This design was run with modified .lib files in place of the original ASAP7 PDK's. Gate delays, capacitances and power were changed (see the excerpt below), so these are not the results of the original ASAP7. The PDK's .lef, .gds and wire RC files are unchanged.

File: src/rtl/idli_pkg.sv
// Shared types for the idli decode front end: micro-op bundle, field enums,
// decode-buffer FSM states and default stream geometry.
package idli_pkg;

    localparam int unsigned DE_DATA_W = 16;
    localparam int unsigned DE_NIB_W  = 4;
    localparam int unsigned DE_BEATS  = DE_DATA_W / DE_NIB_W;

    typedef logic [15:0] data_t;
    typedef logic [3:0]  reg_t;

    typedef enum logic [2:0] {
        PIPE_ALU    = 3'd0,
        PIPE_SHIFT  = 3'd1,
        PIPE_MEM    = 3'd2,
        PIPE_BRANCH = 3'd3,
        PIPE_SYS    = 3'd4
    } pipe_t;

    typedef enum logic [1:0] {
        ALU_OP_ADD = 2'd0,
        ALU_OP_AND = 2'd1,
        ALU_OP_OR  = 2'd2,
        ALU_OP_XOR = 2'd3
    } alu_op_t;

    typedef enum logic [1:0] {
        CMP_OP_NONE = 2'd0,
        CMP_OP_EQ   = 2'd1,
        CMP_OP_LT   = 2'd2,
        CMP_OP_LTU  = 2'd3
    } cmp_op_t;

    typedef enum logic [1:0] {
        SHIFT_OP_NONE = 2'd0,
        SHIFT_OP_SHL  = 2'd1,
        SHIFT_OP_SHR  = 2'd2,
        SHIFT_OP_SAR  = 2'd3
    } shift_op_t;

    typedef enum logic [2:0] {
        DST_NULL = 3'd0,
        DST_REG  = 3'd1,
        DST_FLAG = 3'd2,
        DST_PC   = 3'd3,
        DST_MEM  = 3'd4
    } dst_t;

    typedef enum logic [1:0] {
        SRC_REG  = 2'd0,
        SRC_SQI  = 2'd1,
        SRC_ZERO = 2'd2,
        SRC_PC   = 2'd3
    } src_t;

    typedef enum logic [2:0] {
        AUX_NONE = 3'd0,
        AUX_LD   = 3'd1,
        AUX_ST   = 3'd2,
        AUX_NOP  = 3'd3,
        AUX_HALT = 3'd4
    } aux_t;

    typedef struct packed {
        pipe_t     pipe;
        alu_op_t   alu_op;
        logic      alu_inv;
        logic      alu_cin;
        cmp_op_t   cmp_op;
        shift_op_t shift_op;
        dst_t      dst;
        reg_t      dst_reg;
        src_t      lhs;
        reg_t      lhs_reg;
        src_t      rhs;
        reg_t      rhs_reg;
        aux_t      aux;
    } uop_t;

    typedef enum logic {
        DE_INSN = 1'b0,
        DE_IMM  = 1'b1
    } de_state_t;

    // An instruction whose right operand streams in as the following word.
    function automatic logic uop_needs_imm(uop_t u);
        return u.rhs == SRC_SQI;
    endfunction

endpackage

File: src/rtl/idli_decode_buf_if.sv
// Nibble-stream input and decoded-queue output bundle of the decode buffer.
interface idli_decode_buf_if
    import idli_pkg::*;
#(
    parameter int unsigned DEPTH  = 4,
    parameter int unsigned NIB_W  = 4,
    parameter int unsigned DATA_W = 16
) ();

    localparam int unsigned CNT_W = $clog2(DEPTH + 1);

    logic [NIB_W-1:0]  i_de_nib;
    logic              i_de_nib_vld;
    logic              o_de_ready;
    logic              i_de_flush;
    logic              o_de_vld;
    uop_t              o_de_uop;
    logic [DATA_W-1:0] o_de_imm;
    logic              i_de_ack;
    logic [CNT_W-1:0]  o_de_cnt;
    logic              o_de_wait_imm;

    // Upstream/consumer side: feeds nibbles, flushes and acknowledges.
    modport master (
        output i_de_nib, i_de_nib_vld, i_de_flush, i_de_ack,
        input  o_de_ready, o_de_vld, o_de_uop, o_de_imm, o_de_cnt, o_de_wait_imm
    );

    // Decode buffer side.
    modport slave (
        input  i_de_nib, i_de_nib_vld, i_de_flush, i_de_ack,
        output o_de_ready, o_de_vld, o_de_uop, o_de_imm, o_de_cnt, o_de_wait_imm
    );

endinterface

File: src/rtl/idli_decode_table_m.sv
// Combinational instruction decode: 16-bit encoding {C, B, A, op} to micro-op.
// C == 4'hF selects a streamed immediate except in the unary and system forms,
// where C is a sub-opcode instead.
module idli_decode_table_m
    import idli_pkg::*;
(
    input  data_t i_enc,
    output uop_t  o_uop
);

    reg_t a;
    reg_t b;
    reg_t c;

    assign a = i_enc[7:4];
    assign b = i_enc[11:8];
    assign c = i_enc[15:12];

    // Shared register-form defaults, then per-opcode overrides.
    always_comb begin
        o_uop         = '0;
        o_uop.pipe    = PIPE_ALU;
        o_uop.alu_op  = ALU_OP_ADD;
        o_uop.dst     = DST_REG;
        o_uop.dst_reg = a;
        o_uop.lhs     = SRC_REG;
        o_uop.lhs_reg = b;
        o_uop.rhs     = (c == 4'hF) ? SRC_SQI : SRC_REG;
        o_uop.rhs_reg = c;

        casez (i_enc)
            16'b????_????_????_0000: ;
            16'b????_????_????_0001: begin
                o_uop.alu_inv = 1'b1;
                o_uop.alu_cin = 1'b1;
            end
            16'b????_????_????_0010: o_uop.alu_op = ALU_OP_AND;
            16'b????_????_????_0011: o_uop.alu_op = ALU_OP_OR;
            16'b????_????_????_0100: o_uop.alu_op = ALU_OP_XOR;
            16'b????_????_????_01??: begin
                // 0101..0111: compare A-flag <- B ? C via subtract
                o_uop.alu_inv = 1'b1;
                o_uop.alu_cin = 1'b1;
                o_uop.dst     = DST_FLAG;
                casez (i_enc[1:0])
                    2'b01:   o_uop.cmp_op = CMP_OP_EQ;
                    2'b10:   o_uop.cmp_op = CMP_OP_LT;
                    default: o_uop.cmp_op = CMP_OP_LTU;
                endcase
            end
            16'b????_????_????_10??: begin
                if (i_enc[1:0] == 2'b11) begin
                    // 1011: load A <- mem[B + C]
                    o_uop.pipe = PIPE_MEM;
                    o_uop.aux  = AUX_LD;
                end else begin
                    o_uop.pipe = PIPE_SHIFT;
                    casez (i_enc[1:0])
                        2'b00:   o_uop.shift_op = SHIFT_OP_SHL;
                        2'b01:   o_uop.shift_op = SHIFT_OP_SHR;
                        default: o_uop.shift_op = SHIFT_OP_SAR;
                    endcase
                end
            end
            16'b????_????_????_1100: begin
                o_uop.pipe = PIPE_MEM;
                o_uop.dst  = DST_MEM;
                o_uop.aux  = AUX_ST;
            end
            16'b????_????_????_1101: begin
                o_uop.pipe = PIPE_BRANCH;
                o_uop.dst  = DST_PC;
                o_uop.lhs  = SRC_PC;
            end
            16'b????_????_????_1110: begin
                // Unary forms: C is a sub-opcode, never an immediate marker.
                o_uop.rhs = SRC_ZERO;
                casez (c)
                    4'b0001: begin
                        o_uop.alu_op  = ALU_OP_XOR;
                        o_uop.alu_inv = 1'b1;
                    end
                    4'b0010: begin
                        o_uop.lhs     = SRC_ZERO;
                        o_uop.rhs     = SRC_REG;
                        o_uop.rhs_reg = b;
                        o_uop.alu_inv = 1'b1;
                        o_uop.alu_cin = 1'b1;
                    end
                    default: ;
                endcase
            end
            default: begin
                // System forms: C is a sub-opcode, never an immediate marker.
                o_uop.pipe = PIPE_SYS;
                o_uop.dst  = DST_NULL;
                o_uop.lhs  = SRC_ZERO;
                o_uop.rhs  = SRC_ZERO;
                o_uop.aux  = (c == 4'hF) ? AUX_HALT : AUX_NOP;
            end
        endcase
    end

endmodule

File: src/rtl/idli_decode_buf_m.sv
// Decode buffer: assembles words from the nibble stream, decodes them, merges
// a trailing immediate into the same entry and queues entries for execute.
module idli_decode_buf_m
    import idli_pkg::*;
#(
    parameter int unsigned DEPTH  = 4,
    parameter int unsigned NIB_W  = 4,
    parameter int unsigned DATA_W = 16
) (
    input  logic             i_de_gck,
    input  logic             i_de_rst_n,
    idli_decode_buf_if.slave de_if
);

    localparam int unsigned BEATS  = DATA_W / NIB_W;
    localparam int unsigned BEAT_W = (BEATS > 1) ? $clog2(BEATS) : 1;
    localparam int unsigned PTR_W  = $clog2(DEPTH);
    localparam int unsigned CNT_W  = $clog2(DEPTH + 1);

    localparam logic [BEAT_W-1:0] LAST_BEAT = BEAT_W'(BEATS - 1);
    localparam logic [CNT_W-1:0]  FULL_CNT  = CNT_W'(DEPTH);

    typedef struct packed {
        uop_t              uop;
        logic [DATA_W-1:0] imm;
    } entry_t;

    de_state_t         state_q,  state_d;
    logic [BEAT_W-1:0] beat_q,   beat_d;
    logic [DATA_W-1:0] word_q,   word_d;
    uop_t              stage_q,  stage_d;
    logic [PTR_W-1:0]  wr_ptr_q, wr_ptr_d;
    logic [PTR_W-1:0]  rd_ptr_q, rd_ptr_d;
    logic [CNT_W-1:0]  cnt_q,    cnt_d;
    entry_t            mem_q [DEPTH];
    entry_t            mem_d [DEPTH];

    logic              flush;
    logic              ready;
    logic              vld;
    logic              accept;
    logic              word_done;
    logic              push;
    logic              pop;
    int unsigned       nib_lsb;
    logic [DATA_W-1:0] asm_word;
    uop_t              dec_uop;
    entry_t            push_entry;
    entry_t            head;

    assign flush     = de_if.i_de_flush;
    assign ready     = cnt_q < FULL_CNT;
    assign vld       = cnt_q != '0;
    assign accept    = de_if.i_de_nib_vld && ready && !flush;
    assign word_done = accept && (beat_q == LAST_BEAT);
    assign pop       = de_if.i_de_ack && vld && !flush;
    assign nib_lsb   = 32'(beat_q) * NIB_W;

    // Word as it stands including this cycle's nibble; decoded on the last beat.
    always_comb begin
        asm_word                    = word_q;
        asm_word[nib_lsb +: NIB_W]  = de_if.i_de_nib;
    end

    idli_decode_table_m u_table (
        .i_enc (data_t'(asm_word)),
        .o_uop (dec_uop)
    );

    // Instruction/immediate sequencing; an immediate-carrying instruction is
    // held in the staging register and pushed together with its immediate.
    always_comb begin
        state_d    = state_q;
        stage_d    = stage_q;
        push       = 1'b0;
        push_entry = '0;
        if (word_done) begin
            if (state_q == DE_INSN) begin
                if (uop_needs_imm(dec_uop)) begin
                    stage_d = dec_uop;
                    state_d = DE_IMM;
                end else begin
                    push           = 1'b1;
                    push_entry.uop = dec_uop;
                end
            end else begin
                push           = 1'b1;
                push_entry.uop = stage_q;
                push_entry.imm = asm_word;
                state_d        = DE_INSN;
            end
        end
        if (flush) begin
            state_d = DE_INSN;
            stage_d = '0;
        end
    end

    // Beat counter and partial-word register.
    always_comb begin
        beat_d = beat_q;
        word_d = word_q;
        if (accept) begin
            beat_d = (beat_q == LAST_BEAT) ? '0 : beat_q + 1'b1;
            word_d = asm_word;
        end
        if (flush) begin
            beat_d = '0;
            word_d = '0;
        end
    end

    // Queue pointers and occupancy.
    always_comb begin
        wr_ptr_d = push ? wr_ptr_q + PTR_W'(1) : wr_ptr_q;
        rd_ptr_d = pop  ? rd_ptr_q + PTR_W'(1) : rd_ptr_q;
        cnt_d    = cnt_q;
        case ({push, pop})
            2'b10:   cnt_d = cnt_q + CNT_W'(1);
            2'b01:   cnt_d = cnt_q - CNT_W'(1);
            default: ;
        endcase
        if (flush) begin
            wr_ptr_d = '0;
            rd_ptr_d = '0;
            cnt_d    = '0;
        end
    end

    // Queue storage write.
    always_comb begin
        mem_d = mem_q;
        if (push) begin
            mem_d[wr_ptr_q] = push_entry;
        end
    end

    // Control state: FSM, assembler, staging register and queue pointers.
    always_ff @(posedge i_de_gck or negedge i_de_rst_n) begin
        if (!i_de_rst_n) begin
            state_q  <= DE_INSN;
            beat_q   <= '0;
            word_q   <= '0;
            stage_q  <= '0;
            wr_ptr_q <= '0;
            rd_ptr_q <= '0;
            cnt_q    <= '0;
        end else begin
            state_q  <= state_d;
            beat_q   <= beat_d;
            word_q   <= word_d;
            stage_q  <= stage_d;
            wr_ptr_q <= wr_ptr_d;
            rd_ptr_q <= rd_ptr_d;
            cnt_q    <= cnt_d;
        end
    end

    // Entry storage; contents are only observed while counted as occupied.
    always_ff @(posedge i_de_gck) begin
        mem_q <= mem_d;
    end

    assign head                = mem_q[rd_ptr_q];
    assign de_if.o_de_ready    = ready;
    assign de_if.o_de_vld      = vld;
    assign de_if.o_de_uop      = vld ? head.uop : '0;
    assign de_if.o_de_imm      = vld ? head.imm : '0;
    assign de_if.o_de_cnt      = cnt_q;
    assign de_if.o_de_wait_imm = (state_q == DE_IMM);

endmodule
File: src/flat_wrapper.sv
// flat-port wrapper written by rule: the top's interface ports become plain ports
module idli_decode_buf_m_flat import idli_pkg::*;
#(
    parameter int unsigned DEPTH  = 4,
    parameter int unsigned NIB_W  = 4,
    parameter int unsigned DATA_W = 16
)
  (i_de_gck, i_de_rst_n, de_if_i_de_nib, de_if_i_de_nib_vld, de_if_i_de_flush, de_if_i_de_ack, de_if_o_de_ready, de_if_o_de_vld, de_if_o_de_uop, de_if_o_de_imm, de_if_o_de_cnt, de_if_o_de_wait_imm);
  idli_decode_buf_if #(.DEPTH(DEPTH), .NIB_W(NIB_W), .DATA_W(DATA_W)) de_if_i ();
  input  logic i_de_gck;
  input  logic i_de_rst_n;
  input wire logic [$bits(de_if_i.i_de_nib)-1:0] de_if_i_de_nib;
  input wire logic [$bits(de_if_i.i_de_nib_vld)-1:0] de_if_i_de_nib_vld;
  input wire logic [$bits(de_if_i.i_de_flush)-1:0] de_if_i_de_flush;
  input wire logic [$bits(de_if_i.i_de_ack)-1:0] de_if_i_de_ack;
  output wire logic [$bits(de_if_i.o_de_ready)-1:0] de_if_o_de_ready;
  output wire logic [$bits(de_if_i.o_de_vld)-1:0] de_if_o_de_vld;
  output wire logic [$bits(de_if_i.o_de_uop)-1:0] de_if_o_de_uop;
  output wire logic [$bits(de_if_i.o_de_imm)-1:0] de_if_o_de_imm;
  output wire logic [$bits(de_if_i.o_de_cnt)-1:0] de_if_o_de_cnt;
  output wire logic [$bits(de_if_i.o_de_wait_imm)-1:0] de_if_o_de_wait_imm;
  assign de_if_i.i_de_nib = de_if_i_de_nib;
  assign de_if_i.i_de_nib_vld = de_if_i_de_nib_vld;
  assign de_if_i.i_de_flush = de_if_i_de_flush;
  assign de_if_i.i_de_ack = de_if_i_de_ack;
  assign de_if_o_de_ready = de_if_i.o_de_ready;
  assign de_if_o_de_vld = de_if_i.o_de_vld;
  assign de_if_o_de_uop = de_if_i.o_de_uop;
  assign de_if_o_de_imm = de_if_i.o_de_imm;
  assign de_if_o_de_cnt = de_if_i.o_de_cnt;
  assign de_if_o_de_wait_imm = de_if_i.o_de_wait_imm;
  idli_decode_buf_m #(.DEPTH(DEPTH), .NIB_W(NIB_W), .DATA_W(DATA_W)) u_core (.i_de_gck(i_de_gck), .i_de_rst_n(i_de_rst_n), .de_if(de_if_i));
endmodule
File: config.mk
export PLATFORM = asap7
export DESIGN_NAME = idli_decode_buf_m_flat
export DESIGN_NICKNAME = d
export VERILOG_FILES = /design/src/rtl/idli_pkg.sv /design/src/rtl/idli_decode_buf_if.sv /design/src/rtl/idli_decode_table_m.sv /design/src/rtl/idli_decode_buf_m.sv /design/src/flat_wrapper.sv
export SDC_FILE = /design/constraint.sdc
export NUM_CORES = 1
export LEC_CHECK = 0
export ABC_AREA = 1
export ABC_CLOCK_PERIOD_IN_PS = 468
export BC_NLDM_LIB_FILES = /design/modified/asap7sc7p5t_AO_RVT_FF_nldm_211120.lib /design/modified/asap7sc7p5t_INVBUF_RVT_FF_nldm_220122.lib /design/modified/asap7sc7p5t_OA_RVT_FF_nldm_211120.lib /design/modified/asap7sc7p5t_SIMPLE_RVT_FF_nldm_211120.lib /design/modified/asap7sc7p5t_SEQ_RVT_FF_nldm_220123.lib
export BUFFER_PORTS_ARGS = -buffer_cell BUFx2_ASAP7_75t_R
export CORE_ASPECT_RATIO = 0.6
export CORE_UTILIZATION = 25
export CORNER = BC
export DETAILED_ROUTE_END_ITERATION = 7
export PLACE_DENSITY = 0.41
export SYNTH_ARGS = -nofsm -noshare
export SYNTH_HDL_FRONTEND = slang
export SYNTH_HIERARCHICAL = 1
export SYNTH_MINIMUM_KEEP_SIZE = 0
export SYNTH_SLANG_ARGS = --single-unit
export TNS_END_PERCENT = 10
File: constraint.sdc
# times in ps, capacitances in fF
create_clock -name i_de_gck -period 468 [get_ports i_de_gck]
set_input_delay 70.2 -clock i_de_gck [delete_from_list [all_inputs] [get_ports i_de_gck]]
set_output_delay 70.2 -clock i_de_gck [all_outputs]
set_load 1 [all_outputs]
File: asap7_excerpts/config.mk
# From asap7/config.mk (excerpt)
# The design's config.mk overrides what is set with ?=.
export DONT_USE_CELLS          = *x1p*_ASAP7* *xp*_ASAP7*
export DONT_USE_CELLS          += SDF* ICG*
export IO_PLACER_H             ?= M4
export IO_PLACER_V             ?= M5
export PLACE_DENSITY ?= 0.60
export MIN_ROUTING_LAYER       ?= M2
export MIN_CLK_ROUTING_LAYER   ?= M4
export MAX_ROUTING_LAYER       ?= M7
File: asap7_excerpts/tech.lef
# From asap7/lef/asap7_tech_1x_201209.lef (excerpt)
LAYER M1
  TYPE ROUTING ;
  DIRECTION VERTICAL ;
  PITCH 0.036 ;
  WIDTH 0.018 ;
END M1
LAYER M2
  TYPE ROUTING ;
  DIRECTION HORIZONTAL ;
  WIDTH 0.018 ;
  PITCH 0.045 0.036 ;
END M2
LAYER M3
  TYPE ROUTING ;
  DIRECTION VERTICAL ;
  PITCH 0.036 ;
  WIDTH 0.018 ;
END M3
LAYER M4
  TYPE ROUTING ;
  DIRECTION HORIZONTAL ;
  PITCH 0.048 ;
  WIDTH 0.024 ;
END M4
LAYER M5
  TYPE ROUTING ;
  DIRECTION VERTICAL ;
  PITCH 0.048 ;
  WIDTH 0.024 ;
END M5
LAYER M6
  TYPE ROUTING ;
  DIRECTION HORIZONTAL ;
  PITCH 0.064 ;
  WIDTH 0.032 ;
END M6
LAYER M7
  TYPE ROUTING ;
  DIRECTION VERTICAL ;
  PITCH 0.064 ;
  WIDTH 0.032 ;
  TYPE ROUTING ;
  DIRECTION VERTICAL ;
END M7
# From asap7/lef/asap7sc7p5t_28_R_1x_220121a.lef (excerpt)
SITE asap7sc7p5t
  CLASS CORE ;
  SIZE 0.054 BY 0.270 ;
END asap7sc7p5t
File: asap7_excerpts/setRC.tcl
# From asap7/setRC.tcl (excerpt)
# Resistance in kohm and capacitance in fF, per um of wire. Final timing uses extracted values instead.
set_layer_rc -layer M2 -resistance 4.62311E-02 -capacitance 1.84542E-01
set_layer_rc -layer M3 -resistance 3.63251E-02 -capacitance 1.53955E-01
set_layer_rc -layer M4 -resistance 2.03083E-02 -capacitance 1.89434E-01
set_layer_rc -layer M5 -resistance 1.93005E-02 -capacitance 1.71593E-01
set_layer_rc -layer M6 -resistance 1.18619E-02 -capacitance 1.76146E-01
set_layer_rc -layer M7 -resistance 1.25311E-02 -capacitance 1.47030E-01
set_wire_rc -signal -resistance 3.23151E-02 -capacitance 1.73323E-01
set_wire_rc -clock -resistance 5.13971E-02 -capacitance 1.44549E-01
File: asap7_excerpts/modified/cells.lib
/* modified .lib: these are not the original PDK's values */
/* An excerpt, not the whole library; the values are the modified ones that the flow read. Cells:
   for some kinds of gate, the type with the most total area after synthesis (run 1). It also covers
   part of the worst setup path after layout (run 1). Delay tables are given for some arcs of that
   path, cut to the rows and columns near its slews and loads. Where several tables fit an arc's
   edges, the slowest sets its delay; tables that set no delay on this path are left out. Further
   tables are examples, with their first few index points only. Units and nominal conditions, the
   same in each file, are given once. Everything else is left out. */
/* /design/modified/asap7sc7p5t_AO_RVT_FF_nldm_211120.lib (modified) */
library (asap7sc7p5t_AO_RVT_FF_nldm_211120) {
  delay_model : table_lookup;
  capacitive_load_unit (1,ff);
  leakage_power_unit : "1pW";
  time_unit : "1ps";
  voltage_unit : "1V";
  input_threshold_pct_fall : 50;
  input_threshold_pct_rise : 50;
  nom_voltage : 0.77;
  output_threshold_pct_fall : 50;
  output_threshold_pct_rise : 50;
  slew_lower_threshold_pct_fall : 10;
  slew_lower_threshold_pct_rise : 10;
  slew_upper_threshold_pct_fall : 90;
  slew_upper_threshold_pct_rise : 90;
  lu_table_template (delay_template_7x7_x1) {
    variable_1 : input_net_transition;
    variable_2 : total_output_net_capacitance;
  }
  power_lut_template (power_template_7x7_x1) {
    variable_1 : input_transition_time;
    variable_2 : total_output_net_capacitance;
  }
  cell (AO21x1_ASAP7_75t_R) {
    area : 0.08748;
    leakage_power () {
      value : 118.102;
    }
    pin (Y) {
      direction : output;
      function : "(A1 * A2) + (B)";
      timing () {
        related_pin : "B";
        timing_sense : positive_unate;
        timing_type : combinational;
        when : "(!A1 * A2)";
        cell_fall (delay_template_7x7_x1) {
          index_1 ("10, 20");
          index_2 ("0.72, 1.44");
          values ( \
            "19.3208, 21.9425", \
            "21.8272, 24.4748" \
          );
        }
      }
      internal_power () {
        related_pin : "B";
        when : "(!A1 * !A2)";
        rise_power (power_template_7x7_x1) {
          index_1 ("5, 10");
          index_2 ("0.72, 1.44");
          values ( \
            "0.0984048, 0.103034", \
            "0.0936798, 0.0974892" \
          );
        }
      }
    }
    pin (A1) {
      direction : input;
      capacitance : 0.539407;
    }
    pin (A2) {
      direction : input;
      capacitance : 0.551731;
    }
    pin (B) {
      direction : input;
      capacitance : 0.551983;
    }
  }
}
/* /design/modified/asap7sc7p5t_INVBUF_RVT_FF_nldm_220122.lib (modified) */
library (asap7sc7p5t_INVBUF_RVT_FF_nldm_211120) {
  lu_table_template (delay_template_7x7_x1) {
    variable_1 : input_net_transition;
    variable_2 : total_output_net_capacitance;
  }
  cell (BUFx2_ASAP7_75t_R) {
    area : 0.0729;
    leakage_power () {
      value : 75.6714;
    }
    pin (Y) {
      direction : output;
      function : "A";
    }
    pin (A) {
      direction : input;
      capacitance : 0.530879;
    }
  }
  cell (BUFx6f_ASAP7_75t_R) {
    area : 0.1458;
    pin (Y) {
      direction : output;
      function : "A";
      timing () {
        related_pin : "A";
        timing_sense : positive_unate;
        timing_type : combinational;
        cell_rise (delay_template_7x7_x1) {
          index_1 ("10, 20, 40, 80");
          index_2 ("5.76, 11.52, 23.04");
          values ( \
            "23.8347, 28.6395, 37.538", \
            "28.0502, 32.8758, 41.8282", \
            "33.86, 38.8065, 47.7558", \
            "41.4642, 46.5759, 55.5392" \
          );
        }
      }
    }
    pin (A) {
      direction : input;
      capacitance : 1.22651;
    }
  }
  cell (INVx1_ASAP7_75t_R) {
    area : 0.04374;
    leakage_power () {
      value : 48.9243;
    }
    pin (Y) {
      direction : output;
      function : "!A";
      timing () {
        related_pin : "A";
        timing_sense : negative_unate;
        timing_type : combinational;
        cell_rise (delay_template_7x7_x1) {
          index_1 ("10, 20, 40");
          index_2 ("0.72, 1.44, 2.88");
          values ( \
            "7.40664, 9.8251, 14.0988", \
            "9.7287, 12.9412, 18.0032", \
            "12.9725, 17.2325, 24.0136" \
          );
        }
      }
    }
    pin (A) {
      direction : input;
      capacitance : 0.540136;
    }
  }
}
/* /design/modified/asap7sc7p5t_OA_RVT_FF_nldm_211120.lib (modified) */
library (asap7sc7p5t_OA_RVT_FF_nldm_211120) {
  lu_table_template (delay_template_7x7_x1) {
    variable_1 : input_net_transition;
    variable_2 : total_output_net_capacitance;
  }
  power_lut_template (power_template_7x7_x1) {
    variable_1 : input_transition_time;
    variable_2 : total_output_net_capacitance;
  }
  cell (OA21x2_ASAP7_75t_R) {
    area : 0.10206;
    leakage_power () {
      value : 211.923;
    }
    pin (Y) {
      direction : output;
      function : "(A1 * B) + (A2 * B)";
      timing () {
        related_pin : "B";
        timing_sense : positive_unate;
        timing_type : combinational;
        when : "(A1 * !A2)";
        cell_fall (delay_template_7x7_x1) {
          index_1 ("10, 20, 40");
          index_2 ("1.44, 2.88, 5.76");
          values ( \
            "21.4642, 24.7538, 30.4258", \
            "26.182, 29.5021, 35.2106", \
            "32.9688, 36.5063, 42.3849" \
          );
        }
      }
      internal_power () {
        related_pin : "B";
        when : "(!A1 * A2)";
        rise_power (power_template_7x7_x1) {
          index_1 ("5, 10, 20");
          index_2 ("1.44, 2.88");
          values ( \
            "0.183513, 0.192006", \
            "0.178526, 0.186455", \
            "0.174507, 0.180181" \
          );
        }
      }
    }
    pin (A1) {
      direction : input;
      capacitance : 0.457584;
    }
    pin (A2) {
      direction : input;
      capacitance : 0.479883;
    }
    pin (B) {
      direction : input;
      capacitance : 0.470878;
    }
  }
}
/* /design/modified/asap7sc7p5t_SIMPLE_RVT_FF_nldm_211120.lib (modified) */
library (asap7sc7p5t_SIMPLE_RVT_FF_nldm_250407) {
  lu_table_template (delay_template_7x7) {
    variable_1 : input_net_transition;
    variable_2 : total_output_net_capacitance;
  }
  cell (AND2x2_ASAP7_75t_R) {
    area : 0.08748;
    cell_leakage_power : 127.945;
    leakage_power () {
      value : 127.945;
    }
    pin (Y) {
      direction : output;
      function : "(A * B)";
    }
    pin (A) {
      direction : input;
      capacitance : 0.51463;
    }
    pin (B) {
      direction : input;
      capacitance : 0.52508;
    }
  }
  cell (AND3x4_ASAP7_75t_R) {
    area : 0.20412;
    pin (Y) {
      direction : output;
      function : "(A * B * C)";
      timing () {
        related_pin : "B";
        timing_sense : positive_unate;
        timing_type : combinational;
        cell_rise (delay_template_7x7) {
          index_1 ("20, 40, 80");
          index_2 ("5.76, 11.52");
          values ( \
            "48.1385, 57.0541", \
            "54.1636, 63.2406", \
            "62.3863, 71.5526" \
          );
        }
      }
    }
    pin (A) {
      direction : input;
      capacitance : 0.987587;
    }
    pin (B) {
      direction : input;
      capacitance : 0.947046;
    }
    pin (C) {
      direction : input;
      capacitance : 0.979333;
    }
  }
  cell (NAND2x1_ASAP7_75t_R) {
    area : 0.08748;
    cell_leakage_power : 101.502;
    leakage_power () {
      value : 101.502;
    }
    pin (Y) {
      direction : output;
      function : "(!A) + (!B)";
      timing () {
        related_pin : "A";
        timing_sense : negative_unate;
        timing_type : combinational;
        cell_rise (delay_template_7x7) {
          index_1 ("20, 40");
          index_2 ("0.72, 1.44");
          values ( \
            "22.8674, 27.3251", \
            "30.6761, 36.405" \
          );
        }
      }
    }
    pin (A) {
      direction : input;
      capacitance : 0.981872;
    }
    pin (B) {
      direction : input;
      capacitance : 0.9833;
    }
  }
  cell (NOR2x1_ASAP7_75t_R) {
    area : 0.08748;
    cell_leakage_power : 60.0935;
    leakage_power () {
      value : 60.0935;
    }
    pin (Y) {
      direction : output;
      function : "(!A * !B)";
    }
    pin (A) {
      direction : input;
      capacitance : 0.784397;
    }
    pin (B) {
      direction : input;
      capacitance : 0.795017;
    }
  }
  cell (NOR3x1_ASAP7_75t_R) {
    area : 0.16038;
    pin (Y) {
      direction : output;
      function : "(!A * !B * !C)";
      timing () {
        related_pin : "B";
        timing_sense : negative_unate;
        timing_type : combinational;
        cell_fall (delay_template_7x7) {
          index_1 ("5, 10, 20, 40");
          index_2 ("0.72, 1.44, 2.88");
          values ( \
            "11.7689, 14.2873, 19.1512", \
            "13.7913, 16.3379, 21.2556", \
            "17.3764, 20.3941, 25.579", \
            "22.324, 26.1666, 32.9021" \
          );
        }
      }
    }
    pin (A) {
      direction : input;
      capacitance : 1.03337;
    }
    pin (B) {
      direction : input;
      capacitance : 1.00547;
    }
    pin (C) {
      direction : input;
      capacitance : 0.977184;
    }
  }
  cell (OR2x2_ASAP7_75t_R) {
    area : 0.08748;
    cell_leakage_power : 121.751;
    leakage_power () {
      value : 121.751;
    }
    pin (Y) {
      direction : output;
      function : "(A) + (B)";
      timing () {
        related_pin : "A";
        timing_sense : positive_unate;
        timing_type : combinational;
        cell_rise (delay_template_7x7) {
          index_1 ("5, 10, 20");
          index_2 ("1.44, 2.88");
          values ( \
            "23.5681, 27.4543", \
            "26.1433, 30.0194", \
            "30.9967, 34.8728" \
          );
        }
      }
    }
    pin (A) {
      direction : input;
      capacitance : 0.510966;
    }
    pin (B) {
      direction : input;
      capacitance : 0.509117;
    }
  }
  cell (TIEHIx1_ASAP7_75t_R) {
    area : 0.04374;
    cell_leakage_power : 1.15889;
    leakage_power () {
      value : 1.15889;
    }
    pin (H) {
      direction : output;
      function : "1";
    }
  }
  cell (XNOR2x2_ASAP7_75t_R) {
    area : 0.16038;
    cell_leakage_power : 228.46;
    leakage_power () {
      value : 228.46;
    }
    pin (Y) {
      direction : output;
      function : "(A * B) + (!A * !B)";
      timing () {
        related_pin : "A";
        timing_sense : non_unate;
        timing_type : combinational;
        cell_rise (delay_template_7x7) {
          index_1 ("5, 10, 20");
          index_2 ("1.44, 2.88, 5.76");
          values ( \
            "33.5912, 37.2644, 43.8591", \
            "35.4629, 39.1449, 45.7329", \
            "38.7389, 42.4161, 49.0212" \
          );
        }
      }
    }
    pin (A) {
      direction : input;
      capacitance : 0.833325;
    }
    pin (B) {
      direction : input;
      capacitance : 0.781042;
    }
  }
}
/* /design/modified/asap7sc7p5t_SEQ_RVT_FF_nldm_220123.lib (modified) */
library (asap7sc7p5t_SEQ_RVT_FF_nldm_220123) {
  lu_table_template (delay_template_7x7) {
    variable_1 : input_net_transition;
    variable_2 : total_output_net_capacitance;
  }
  power_lut_template (passive_power_template_7x1) {
    variable_1 : input_transition_time;
  }
  cell (DFFASRHQNx1_ASAP7_75t_R) {
    area : 0.37908;
    pin (QN) {
      direction : output;
      function : "IQN";
      timing () {
        related_pin : "CLK";
        timing_sense : non_unate;
        timing_type : rising_edge;
        cell_fall (delay_template_7x7) {
          index_1 ("10, 20");
          index_2 ("2.88, 5.76, 11.52");
          values ( \
            "46.8457, 56.1872, 71.2563", \
            "49.5661, 58.9081, 73.9746" \
          );
        }
      }
    }
    pin (CLK) {
      direction : input;
      capacitance : 0.392459;
    }
    pin (D) {
      direction : input;
      capacitance : 0.486275;
    }
    pin (RESETN) {
      direction : input;
      capacitance : 0.626269;
    }
    pin (SETN) {
      direction : input;
      capacitance : 0.908279;
    }
    ff (IQN,IQNN) {
      clear : "!SETN";
      clocked_on : "CLK";
      next_state : "!D";
      preset : "!RESETN";
    }
  }
  cell (DFFHQNx1_ASAP7_75t_R) {
    area : 0.2916;
    leakage_power () {
      value : 253.173;
    }
    pin (QN) {
      direction : output;
      function : "IQN";
    }
    pin (CLK) {
      direction : input;
      capacitance : 0.407168;
      internal_power () {
        when : "(!D * !QN)";
        fall_power (passive_power_template_7x1) {
          index_1 ("5, 10, 20");
          values ( \
            "0.481759, 0.47787, 0.474409" \
          );
        }
      }
    }
    pin (D) {
      direction : input;
      capacitance : 0.484653;
    }
    ff (IQN,IQNN) {
      clocked_on : "CLK";
      next_state : "!D";
    }
  }
}
# results with the modified .lib
### Cells and area after synthesis (run 1), for the excerpt's cell types

Cells by type
* DFFHQNx1: number 196, area of all instances 57.154 um^2
* AO21x1: number 284, area of all instances 24.844 um^2
* DFFASRHQNx1: number 59, area of all instances 22.366 um^2
* OA21x2: number 135, area of all instances 13.778 um^2
* NOR2x1: number 131, area of all instances 11.460 um^2
* INVx1: number 149, area of all instances 6.517 um^2
* BUFx2: number 87, area of all instances 6.342 um^2
* NAND2x1: number 44, area of all instances 3.849 um^2
* AND2x2: number 38, area of all instances 3.324 um^2
* BUFx6f: number 5, area of all instances 0.729 um^2
* NOR3x1: number 1, area of all instances 0.160 um^2
* XNOR2x2: number 1, area of all instances 0.160 um^2
* OR2x2: number 1, area of all instances 0.087 um^2
* TIEHIx1: number 1, area of all instances 0.044 um^2
* types not in the excerpt (20): number 324, area of all instances 39.570 um^2
* total: number 1456, area of all instances 190.386 um^2

### Cell delays on the worst setup path of the routed design (run 1)

Extracted parasitics: loads include the wires, and delays are computed at the effective capacitance, not at the whole load.

* kind: flip-flop to flip-flop
* launch clock arrival: 109.1 ps

Arc by arc
* DFFASRHQNx1: arc CLK -> QN, transitions rise -> fall, input wire delay 0.0 ps, slew at the input 19.7 ps, load 4.07 fF, cell delay 53.3 ps
* NOR2x2: arc B -> Y, transitions fall -> rise, input wire delay 0.2 ps, slew at the input 32.9 ps, load 3.69 fF, cell delay 21.7 ps
* INVx3: arc A -> Y, transitions rise -> fall, input wire delay 0.4 ps, slew at the input 28.8 ps, load 9.09 fF, cell delay 18.0 ps
* NOR2x1: arc B -> Y, transitions fall -> rise, input wire delay 0.8 ps, slew at the input 25.6 ps, load 0.66 fF, cell delay 13.3 ps
* AO21x1: arc B -> Y, transitions rise -> rise, input wire delay 0.1 ps, slew at the input 16.9 ps, load 1.37 fF, cell delay 18.2 ps
* INVx1: arc A -> Y, transitions rise -> fall, input wire delay 0.1 ps, slew at the input 14.2 ps, load 3.46 fF, cell delay 15.4 ps
* NAND2x1: arc A -> Y, transitions fall -> rise, input wire delay 0.5 ps, slew at the input 23.1 ps, load 1.33 fF, cell delay 28.0 ps
* NOR2x1: arc A -> Y, transitions rise -> fall, input wire delay 0.2 ps, slew at the input 30.2 ps, load 1.41 fF, cell delay 20.8 ps
* OA21x2: arc B -> Y, transitions fall -> fall, input wire delay 0.2 ps, slew at the input 22.5 ps, load 1.58 fF, cell delay 27.3 ps
* INVx1: arc A -> Y, transitions fall -> rise, input wire delay 0.2 ps, slew at the input 13.9 ps, load 1.88 fF, cell delay 12.4 ps
* NOR3x1: arc B -> Y, transitions rise -> fall, input wire delay 0.1 ps, slew at the input 16.6 ps, load 1.97 fF, cell delay 20.8 ps
* INVx2: arc A -> Y, transitions fall -> rise, input wire delay 0.2 ps, slew at the input 26.7 ps, load 3.80 fF, cell delay 15.7 ps
* AND3x4: arc B -> Y, transitions rise -> rise, input wire delay 0.3 ps, slew at the input 20.2 ps, load 11.42 fF, cell delay 55.9 ps
* BUFx6f: arc A -> Y, transitions rise -> rise, input wire delay 3.0 ps, slew at the input 46.1 ps, load 15.07 fF, cell delay 41.0 ps
* BUFx6f: arc A -> Y, transitions rise -> rise, input wire delay 3.8 ps, slew at the input 35.9 ps, load 8.91 fF, cell delay 34.7 ps
* NOR2x1: arc B -> Y, transitions rise -> fall, input wire delay 2.1 ps, slew at the input 23.4 ps, load 0.74 fF, cell delay 13.0 ps
* AO21x1: arc B -> Y, transitions fall -> fall, input wire delay 0.1 ps, slew at the input 14.2 ps, load 0.57 fF, cell delay 19.8 ps

* arrival: 550.5 ps
* required time: 572.5 ps
* slack: 21.9 ps

# results with the modified .lib
==> results of run 1 <==
==> report_power, final <==
part | total, uW | leakage (uW) | internal [uW] | switching (uW)
Sequential | 638 | 0.0531 | 591 | 46.8
Combinational | 995 | 0.129 | 442 | 553
Clock | 485 | 0.00482 | 220 | 265
Total | 2120 | 0.187 | 1250 | 864
==> logic make-up (layout without fill, tap and decap cells) <==
kind of cell | after synthesis | count (layout) | share of synthesized area [%]
compound gates | 678 | 678 | 37.4
buf+inv | 282 | 344 | 9.15
flops | 255 | 255 | 41.8
simple gates | 239 | 239 | 11.6
other cells | 1 | 59 | 0.0230
xor+xnor | 1 | 1 | 0.0842
==> synth_stat cells, types with 2 or more instances <==
cell / instances / share of area, %
NOR2x1: 131 / 6.0
INVx1: 149 / 3.4
NAND2x1: 44 / 2.0
AO31x2: 4 / 0.49
AND3x1: 8 / 0.37
AOI21x1: 165 / 10
AO21x1: 284 / 13
AOI22x1: 41 / 3.1
BUFx2: 87 / 3.3
AND2x2: 38 / 1.7
DFFHQNx1: 196 / 30
INVx2: 3 / 0.092
BUFx4f: 6 / 0.37
BUFx6f: 5 / 0.38
INVx4: 2 / 0.092
AO32x1: 4 / 0.25
BUFx3: 28 / 1.3
NOR2x2: 10 / 0.77
AO22x1: 36 / 2.5
OAI21x1: 5 / 0.31
OA21x2: 135 / 7.2
DFFASRHQNx1: 59 / 12
AOI211x1: 3 / 0.28
NAND2x2: 3 / 0.23
==> layer usage <==
metal  vias up  part of all wire [%]
M1        5038                     -
M2        7884                    50
M3         531                    42
M4          85                   6.0
M5           2                   1.6
M6           0                     0
M7           -                     0
==> critical path, stage by stage (launching register included) <==
cell	delay, ps
DFFASRHQNx1	53
NOR2x2	22
INVx3	18
NOR2x1	13
AO21x1	18
INVx1	15
NAND2x1	28
NOR2x1	21
OA21x2	27
INVx1	12
NOR3x1	21
INVx2	16
AND3x4	56
BUFx6f	41
BUFx6f	35
NOR2x1	13
AO21x1	20
==> repair_timing <==
action | 4_1_cts | 5_1_grt
endpoints found under the setup margin | 39 | 176
resized for setup | 1 | 20
endpoints found under the hold margin | 8 | 0
pin swaps | 0 | 3
cloned | 0 | 4
setup buffers | 5 | 7
hold buffers | 2 | 0
==> state kept, by name, indices dropped and copies added (netlist names) <==
| name | flops |
|---|---|
| u_core/de_if.o_de_wait_imm | 1 |
| u_core/stage_q | 33 |
| u_core/word_q | 16 |
| u_core/rd_ptr_q | 2 |
| u_core/de_if.o_de_cnt | 3 |
| u_core/mem_q | 196 |
| u_core/beat_q | 2 |
| u_core/wr_ptr_q | 2 |
==> layout make-up <==
| class | count | share of cell area (%) |
|---|---|---|
| clock inverter | 4 | 0.298 |
| clock buffer | 21 | 2.39 |
| tap | 196 | 2.72 |
| tie | 59 | 1.23 |
| timing repair buffer | 164 | 7.54 |
| sequential | 255 | 37.9 |
| inverter | 155 | 3.35 |
| multi-input combinational | 918 | 44.6 |
==> through the flow <==
stage          hold slack, ps  power [uW]  instances
4_1_cts                  13.3        2140       1761
6_report                 14.7        2120       1772
2_1_floorplan            41.4        1360       1514
3_3_place_gp             44.2        1640       1729
3_5_place_dp             43.0        1640       1729
5_1_grt                  13.5        2230       1772
==> path summary, 6_finish.rpt <==
check / end / slack [ps] / cells after the start
setup / recovery: u_core/mem_q[152] / 22 / 16
hold / removal: u_core/word_q[6] / 15 / 2
setup reg to reg: u_core/mem_q[152] / 22 / 16
hold reg to reg: u_core/de_if.o_de_cnt[1] / 45 / 1
max in group asynchronous: u_core/stage_q[12] / 328 / 3
min in group i_de_gck: u_core/word_q[10] / 21 / 4
==> results.tsv, run 1 <==
stage	metric	value	unit
floorplanning	die area	880	um2
critical_path	critical path peak fanout	17	
clock_network	worst skew pair latency	109	ps
place	hpwl dp	3.53	mm
global_route	wire length of the first global-routing pass	7.66	mm
timing	final setup violating endpoints	0	
place	Port-buffer cells	63	
global_route	GRT Max-Usage Layer	M2	
cells_and_area	fin nets	1577	
synthesis	register bit total from synthesis	255	
cells_and_area	Area Overhead vs Synth	10.3	%
synthesis	mapped cell area	190	um2
detailed_routing	Iteration-0 DRC Markers	166	
timing	RSZ-0062 raised after global routing	no	
cells_and_area	register area	79.5	um2
clock_network	clock slew seen by the registers of the worst setup and hold paths	20	ps
detailed_routing	per-cell routed wire length	3.01	um
power	worst vdd ir	2.91	mV
global_route	vias in the first global route	11800	
global_route	largest net degree at the start of global routing	100	
critical_path	worst reg2reg startpoint	u_core/beat_q[0]	
floorplanning	num ports	64	
critical_path	crit path from	u_core/beat_q[0]	
critical_path	Data arrival, critical path	551	ps
critical_path	CP Launch Type	register	
detailed_routing	final wirelength	5.34	mm
critical_path	nature of the critical path endpoint	register	
synthesis	synth warn	34	
timing	Final Critical Period	446	ps
critical_path	critical path data required time	572	ps
floorplanning	# rows	78	
place	placed instance area	202	um2
place	RePlAce Congestion	0.558	
cells_and_area	antenna diode instance count	0	
cells_and_area	share of cells above drive strength 1	25.3	%
synthesis	Synth Flop Type	DFFHQNx1	
status	status	finished clean	
timing	Setup Skew	9.84	ps
global_route	M4 GRT Util	1.65	%
synthesis	syn_area_per_cell	0.131	um2
floorplanning	Die Y	23.4	um
timing	Worst-Margin Slew	187	ps
detailed_routing	via count	13500	
power	pwr/cell area	10100	nW/um2
floorplanning	Core ar.	749	um2
place	DP Worst Slack	17.4	ps
timing	tightest slew margin relative to the limit	41.5	%
global_route	GR Layer Usage M2	19.4	%
global_route	grt M3 use	12.3	%
cells_and_area	Finished Cell Area	210	um2
detailed_routing	DR pass1 iterations	3	
timing	Slew Limit Fails	0	
run	max cap viols	0	
synthesis	Synth Instances	1456	
cells_and_area	commonest non-fill, non-tap cell in the layout	AO21x1	
timing	fin worst setup slack	21.9	ps
timing	final period utilization	95.3	%
cells_and_area	multi-input logic area	93.7	um2
cells_and_area	# fillers	3364	
global_route	global route overflow	0	
timing	final hold vios	0	
critical_path	critical path type	register to register	
timing	Highest Clock Rate	2.24	GHz
detailed_routing	Via density	7.64	
clock_network	CTS H-tree lvls	1	
clock_network	Root Buffer	BUFx8	
clock_network	clk buf depth	3	
floorplanning	Die Wd	37.6	um
clock_network	clk sinks	255	
power	Lkg Pwr	0.187	uW
timing	Setup TNS	0	ps
detailed_routing	antenna-violating nets left	0	
cells_and_area	highest-count cells in the layout ignoring fill and taps	AO21x1, DFFHQNx1, AOI21x1	
clock_network	CTS tree	done	
cells_and_area	post-layout util	28.0	%
detailed_routing	M2 WL	2.67	mm
floorplanning	Initial Utilization	25.4	%
synthesis	Seq/Total Area, Yosys	41.8	%
detailed_routing	DRC violations left	0	
hold_path	Min-Delay Path Class	input pin to async pin	
clock_network	TritonCTS Buffers	15	
synthesis	post-synth cell types	34	
detailed_routing	WL M3	2.26	mm
detailed_routing	routed wl M4	320	um
global_route	GRT Util Overall	6.98	%
synthesis	post-synthesis async set-or-reset flop share	23.1	%
Power figures use the tool's default switching activity.
==> run 2, diff against run 1 <==
Settings changed: CORE_UTILIZATION 25 to 50, PLACE_DENSITY 0.41 to 0.7.
# results with the modified .lib
==> results.tsv, run 2 (synthesized netlist as in run 1, its figures left out) <==
stage	metric	value	unit	change
global_route	wire length of the first global-routing pass	6.32	mm	-17%
critical_path	critical path depth	18		+2
global_route	global route overflow	0		unchanged
place	DP Worst Slack	-1.86	ps	-19.3 ps
power	Net Sw Power	809	uW	-6.4%
detailed_routing	Via density	8.02		+4.9%
power	Lkg Pwr	0.184	uW	-1.3%
clock_network	clk buf depth	3		unchanged
timing	Slew Limit Fails	0		unchanged
detailed_routing	via count	13500		-0.35%
critical_path	nature of the critical path endpoint	register		
cells_and_area	share of cells above drive strength 1	24.7	%	-0.59 points
clock_network	CTS tree	done		
critical_path	crit-path cells	BUFx6f -> NOR2x2 -> INVx4 -> NOR2x1 -> AO21x1 -> INVx2 -> INVx2 -> NOR2x1 -> NAND2x1 -> AO21x2 -> NOR3x1 -> INVx2 -> NAND2x2 -> BUFx6f -> NOR2x2 -> BUFx6f -> NOR2x1 -> AO21x1		
global_route	largest net degree at the start of global routing	100		unchanged
clock_network	clk sinks	255		unchanged
critical_path	worst r2r path cells	18		+2
clock_network	clock slew seen by the registers of the worst setup and hold paths	22	ps	+2 ps
timing	Worst-Margin Slew	218	ps	+30.3 ps
detailed_routing	per-cell routed wire length	2.53	um	-16%
timing	final hold vios	0		unchanged
detailed_routing	DRC violations left	0		unchanged
power	power share of the clock group	22.1	%	-0.8 points
cells_and_area	Area Overhead vs Synth	8.03	%	
status	status	finished clean		
detailed_routing	DR pass1 iterations	4		+1
floorplanning	Core ar.	374	um2	-50%
detailed_routing	Iteration-0 DRC Markers	299		+80%
place	hpwl dp	2.73	mm	-23%
floorplanning	die area	465	um2	-47%
power	Internal	1210	uW	-3.6%
critical_path	Max stage delay on crit path	53	ps	-2 ps
cells_and_area	number of flip-flops in the largest register	196		unchanged
cells_and_area	most flop-heavy register	u_core/mem_q		
timing	fin worst setup slack	5.54	ps	-16.4 ps
clock_network	worst skew pair latency	109	ps	about the same
power	Flop pwr share	31.6	%	+1.5 points
clock_network	Root Buffer	BUFx8		
global_route	vias in the first global route	11400		-3.8%
floorplanning	Die Wd	27.2	um	-28%
power	Power, Total	2020	uW	-4.7%
clock_network	Post-CTS Hold Buffers	0		-2
critical_path	critical path peak fanout	7		-10
critical_path	CP Launch Type	register		
run	max cap viols	0		unchanged
hold_path	Min-Delay Path Class	input pin to async pin		
cells_and_area	antenna diode instance count	0		unchanged
power	pwr/cell area	9810	nW/um2	-2.7%
cells_and_area	fin nets	1547		-1.9%
timing	Setup Skew	9.28	ps	-0.559 ps
floorplanning	Initial Utilization	50.9	%	+26 points
floorplanning	Die Y	17.1	um	-27%
critical_path	WP buf/inv	7		+1
timing	final setup violating endpoints	0		unchanged
critical_path	R2R Setup Slk	6	ps	-16 ps
timing	Highest Clock Rate	2.16	GHz	-3.5%
place	RePlAce Congestion	0.577		+3.4%
clock_network	CTS H-tree lvls	1		unchanged
timing	final period utilization	98.8	%	+3.5 points
floorplanning	# rows	55		-29%
power	Switching Share	40.1	%	-0.71 points
power	worst vdd ir	3.27	mV	+12%
place	Port-buffer cells	63		unchanged
timing	Setup TNS	0	ps	unchanged
cells_and_area	highest-count cells in the layout ignoring fill and taps	AO21x1, DFFHQNx1, AOI21x1		
critical_path	CP max stage cell	BUFx6f		
cells_and_area	post-layout util	55.0	%	+27 points
timing	tightest slew margin relative to the limit	32.0	%	-9.5 points
critical_path	Worst path top cell family by delay	buffers and inverters		
critical_path	critical path type	register to register		
power	Comb power frac	46.3	%	-0.7 points
detailed_routing	final wirelength	4.26	mm	-20%
cells_and_area	commonest non-fill, non-tap cell in the layout	AO21x1		
timing	RSZ-0062 raised after global routing	yes		
critical_path	critical path data required time	564	ps	-9 ps
detailed_routing	antenna-violating nets left	0		unchanged
critical_path	Data arrival, critical path	558	ps	+8 ps
cells_and_area	Top Registers	u_core/mem_q x196, u_core/stage_q x33, u_core/word_q x16		
global_route	GRT Util Overall	10.4	%	+3.4 points
floorplanning	num ports	64		unchanged
clock_network	TritonCTS Buffers	13		-2
timing	Final Critical Period	462	ps	+16.4 ps
==> run 2: changes by cell type in the layout (fill, tap and decap cells not counted), sizes merged <==
| cell | before | now |
|---|---|---|
| BUF | 185 | 155 |
| INV | 158 | 157 |
==> run 2: layout make-up <==
| class | instances | area [um2] |
|---|---|---|
| fillers | 1909 | 168 |
| multi-input cells | 918 | 93.9 |
| flip-flops and latches | 255 | 79.5 |
| repair buffers | 135 | 13.4 |
| inverters | 155 | 7.20 |
| clock buffers | 20 | 4.61 |
| well taps | 138 | 4.02 |
| tie cells | 59 | 2.58 |
| clock inverters | 2 | 0.437 |
| repair inverters | 1 | 0.0583 |
==> run 2: metal layers <==
metal	wire, um	track usage, %	up-vias
M1	-	-	4977
M3	1860	18.3	863
M7	0	0	-
M5	72	1.27	2
M2	1810	28.8	7576
M6	0	0	0
M4	517	2.92	74
==> run 2: power groups by stage <==
stage / Clock [uW] / Sequential (uW) / Combinational, uW
floorplan: 0 / 652 / 709
global placement: 0 / 658 / 924
detailed placement: 0 / 658 / 926
CTS: 446 / 637 / 929
global route: 468 / 642 / 988
finish: 446 / 637 / 935
==> run 2: through the flow <==
| step | cells | cell area, um2 | hold slack [ps] |
|---|---|---|---|
| final | 1683 | 206 | 7.41 |
| after global placement | 1632 | 196 | 43.5 |
| after floorplan | 1514 | 193 | 41.4 |
| after detailed placement | 1632 | 196 | 44.0 |
| after global routing | 1683 | 206 | 7.48 |
| after CTS | 1654 | 201 | 6.67 |
==> run 2: path summary, 6_finish.rpt <==
| kind | startpoint | end |
|---|---|---|
| max | u_core/beat_q[0] | u_core/mem_q[8] |
| min | i_de_rst_n | u_core/word_q[9] |
| max reg2reg | u_core/beat_q[0] | u_core/mem_q[8] |
| min reg2reg | u_core/de_if.o_de_cnt[1] | u_core/de_if.o_de_cnt[1] |
| max in group asynchronous | i_de_rst_n | u_core/stage_q[31] |
| min in group i_de_gck | de_if_i_de_flush | u_core/rd_ptr_q[1] |
==> run 2: worst register-to-register path, delay by kind of cell (launching register included) <==
kind	cells	stage delay [ps]
flops	1	48
simple gates	8	163
compound gates	3	72
buf+inv	7	168
==> run 2: what timing repair did <==
action,in CTS,in global routing
pin swaps,0,13
cloned,0,8
resized for setup,4,43
setup endpoints to repair,49,211
setup buffers,0,21
==> run 3, diff against run 2 <==
Settings changed: ABC_CLOCK_PERIOD_IN_PS 468 to 410, CORE_UTILIZATION 50 to 56, PLACE_DENSITY 0.7 to 0.77.
Clock period 468 ps to 410 ps, I/O delays scaled along.
# results with the modified .lib
==> results.tsv, run 3 (synthesized netlist as in run 1, its figures left out) <==
stage	metric	value	unit	change
detailed_routing	per-cell routed wire length	2.53	um	about the same
cells_and_area	multi-input logic area	94.2	um2	+0.33%
floorplanning	die area	420	um2	-9.7%
global_route	GRT Util Overall	11.9	%	+1.5 points
timing	fin worst setup slack	-17.1	ps	-22.6 ps
clock_network	TritonCTS Buffers	14		+1
global_route	largest net degree at the start of global routing	100		unchanged
timing	final hold vios	0		unchanged
global_route	wire length of the first global-routing pass	6.50	mm	+2.9%
detailed_routing	Iteration-0 DRC Markers	329		+10%
power	Internal	1470	uW	+22%
cells_and_area	share of cells above drive strength 1	28.9	%	+4.1 points
power	worst vdd ir	3.53	mV	+8.1%
timing	Final Critical Period	427	ps	-35.4 ps
clock_network	clock slew seen by the registers of the worst setup and hold paths	20	ps	-3 ps
critical_path	critical path data required time	500	ps	-63 ps
run	max cap viols	0		unchanged
cells_and_area	number of flip-flops in the largest register	196		unchanged
clock_network	worst skew pair latency	108	ps	about the same
power	Net Sw Power	961	uW	+19%
floorplanning	num ports	64		unchanged
critical_path	Data arrival, critical path	518	ps	-41 ps
cells_and_area	register area	79.5	um2	unchanged
detailed_routing	DR pass1 iterations	4		unchanged
floorplanning	# rows	52		-5.5%
clock_network	clk sinks	255		unchanged
status	failing checks	setup timing		
status	status	complete, but fails checks		
critical_path	critical path type	register to register		
floorplanning	Initial Utilization	57.1	%	+6.1 points
floorplanning	Die Wd	25.8	um	-5.1%
power	Comb power frac	47.4	%	+1.1 points
clock_network	CTS H-tree lvls	1		unchanged
power	Flop pwr share	30.0	%	-1.6 points
power	Switching Share	39.5	%	-0.59 points
power	power share of the clock group	22.6	%	+0.5 points
cells_and_area	Top Registers	u_core/mem_q x196, u_core/stage_q x33, u_core/word_q x16		
timing	Slew Limit Fails	0		unchanged
clock_network	CTS tree	done		
cells_and_area	fin nets	1623		+4.9%
timing	Highest Clock Rate	2.34	GHz	+8.3%
detailed_routing	top sig layer	M5		
timing	Hold Worst Slack	3.15	ps	-4.26 ps
detailed_routing	final wirelength	4.37	mm	+2.6%
power	pwr/cell area	11300	nW/um2	+15%
cells_and_area	antenna diode instance count	0		unchanged
detailed_routing	DRC violations left	0		unchanged
critical_path	CP Launch Type	register		
timing	Worst-Margin Slew	183	ps	-34.6 ps
timing	Setup Skew	8.66	ps	-0.618 ps
floorplanning	Core ar.	334	um2	-11%
detailed_routing	WL M3	1.96	mm	+5.6%
floorplanning	Die Y	16.3	um	-4.9%
timing	RSZ-0062 raised after global routing	yes		
timing	tightest slew margin relative to the limit	42.8	%	+11 points
power	Lkg Pwr	0.198	uW	+7.3%
detailed_routing	antenna-violating nets left	0		unchanged
place	RePlAce Congestion	0.595		+3.0%
cells_and_area	highest-count cells in the layout ignoring fill and taps	AO21x1, DFFHQNx1, AOI21x1		
timing	final setup violating endpoints	88		+88
hold_path	Min-Delay Path Class	input pin to async pin		
cells_and_area	post-layout util	64.4	%	+9.3 points
timing	final period utilization	104	%	+5.4 points
global_route	vias in the first global route	12000		+5.7%
clock_network	Root Buffer	BUFx8		
place	hpwl dp	2.85	mm	+4.3%
detailed_routing	routed wl M4	655	um	+27%
critical_path	nature of the critical path endpoint	register		
power	Power, Total	2430	uW	+21%
detailed_routing	M2 WL	1.67	mm	-7.7%
critical_path	critical path peak fanout	28		+21
cells_and_area	# fillers	1652		-13%
detailed_routing	via count	13900		+2.8%
detailed_routing	Via density	8.03		+0.20%
timing	Setup TNS	-503	ps	-503 ps
global_route	global route overflow	0		unchanged
cells_and_area	most flop-heavy register	u_core/mem_q		
place	Port-buffer cells	63		unchanged
clock_network	clk buf depth	3		unchanged
cells_and_area	Area Overhead vs Synth	12.8	%	
cells_and_area	commonest non-fill, non-tap cell in the layout	AO21x1		
==> run 3: cell types whose count changed in the layout (fill, tap and decap cells not counted), moves of 2 or more <==
cell | previous run | this run
BUFx12f | 7 | 16
BUFx6f | 18 | 37
NAND2x2 | 4 | 8
INVx4 | 4 | 6
BUFx3 | 42 | 88
BUFx8 | 5 | 3
BUFx16f | 10 | 13
NAND2x1 | 43 | 39
INVx3 | 1 | 5
INVx1 | 133 | 128
==> run 3: worst max-delay path: stages, from the launching register on <==
cell and delay [ps]:
DFFASRHQNx1 51, NOR2x2 24, INVx4 12, NOR2x1 11, AO21x1 25, INVx2 13, NOR2x1 18, NAND2x1 28
AO21x2 27, NOR3x2 17, INVx3 13, NAND2x2 26, BUFx6f 43, BUFx12f 27, OA21x2 41, AOI21x1 12
==> run 3: final timing paths <==
path                       slack [ps]  cells past startpoint                startpoint                  endpoint
max                               -17                     15          u_core/beat_q[0]         u_core/mem_q[135]
min                                 3                      2                i_de_rst_n          u_core/word_q[8]
max in group asynchronous         294                      3                i_de_rst_n        u_core/stage_q[14]
min in group i_de_gck              16                      4         de_if_i_de_nib[2]          u_core/word_q[6]
max reg2reg                       -17                     15          u_core/beat_q[0]         u_core/mem_q[135]
min reg2reg                        45                      1  u_core/de_if.o_de_cnt[1]  u_core/de_if.o_de_cnt[1]
==> run 3: layout make-up <==
type | count | area share [%]
multi-input combinational | 918 | 43.9
tie | 59 | 1.20
timing repair inverter | 1 | 0.0272
tap | 104 | 1.41
inverter | 155 | 3.43
sequential | 255 | 37.0
timing repair buffer | 210 | 10.4
clock buffer | 21 | 2.49
clock inverter | 3 | 0.109
==> run 3: through the flow <==
step           cell area, um2  instances  worst slack, ps
2_1_floorplan             195       1514            -12.7
6_report                  215       1726            -17.1
3_5_place_dp              203       1665            -9.61
5_1_grt                   215       1726            -28.1
4_1_cts                   210       1694            -5.58
3_3_place_gp              203       1665            -5.45
==> run 3: power groups by stage <==
| stage | logic (uW) | clock network [uW] | registers [uW] |
|---|---|---|---|
| 2_1_floorplan | 813 | 0 | 744 |
| 3_3_place_gp | 1080 | 0 | 751 |
| 3_5_place_dp | 1090 | 0 | 752 |
| 4_1_cts | 1120 | 546 | 729 |
| 5_1_grt | 1210 | 573 | 735 |
| 6_report | 1150 | 549 | 730 |
==> run 3: timing repair <==
action / CTS / global route
cloned: 0 / 10
hold buffers: 2 / 0
setup endpoints to repair: 140 / 257
pin swaps: 0 / 34
hold endpoints to repair: 29 / 0
setup buffers: 3 / 22
gates resized for setup: 13 / 55
==> run 3: routing by layer <==
metal	GRT usage (%)	up-vias
M1	-	5130
M2	31.2	7602
M3	22.1	1047
M4	3.50	85
M5	1.35	0
M6	0	0
M7	0	-
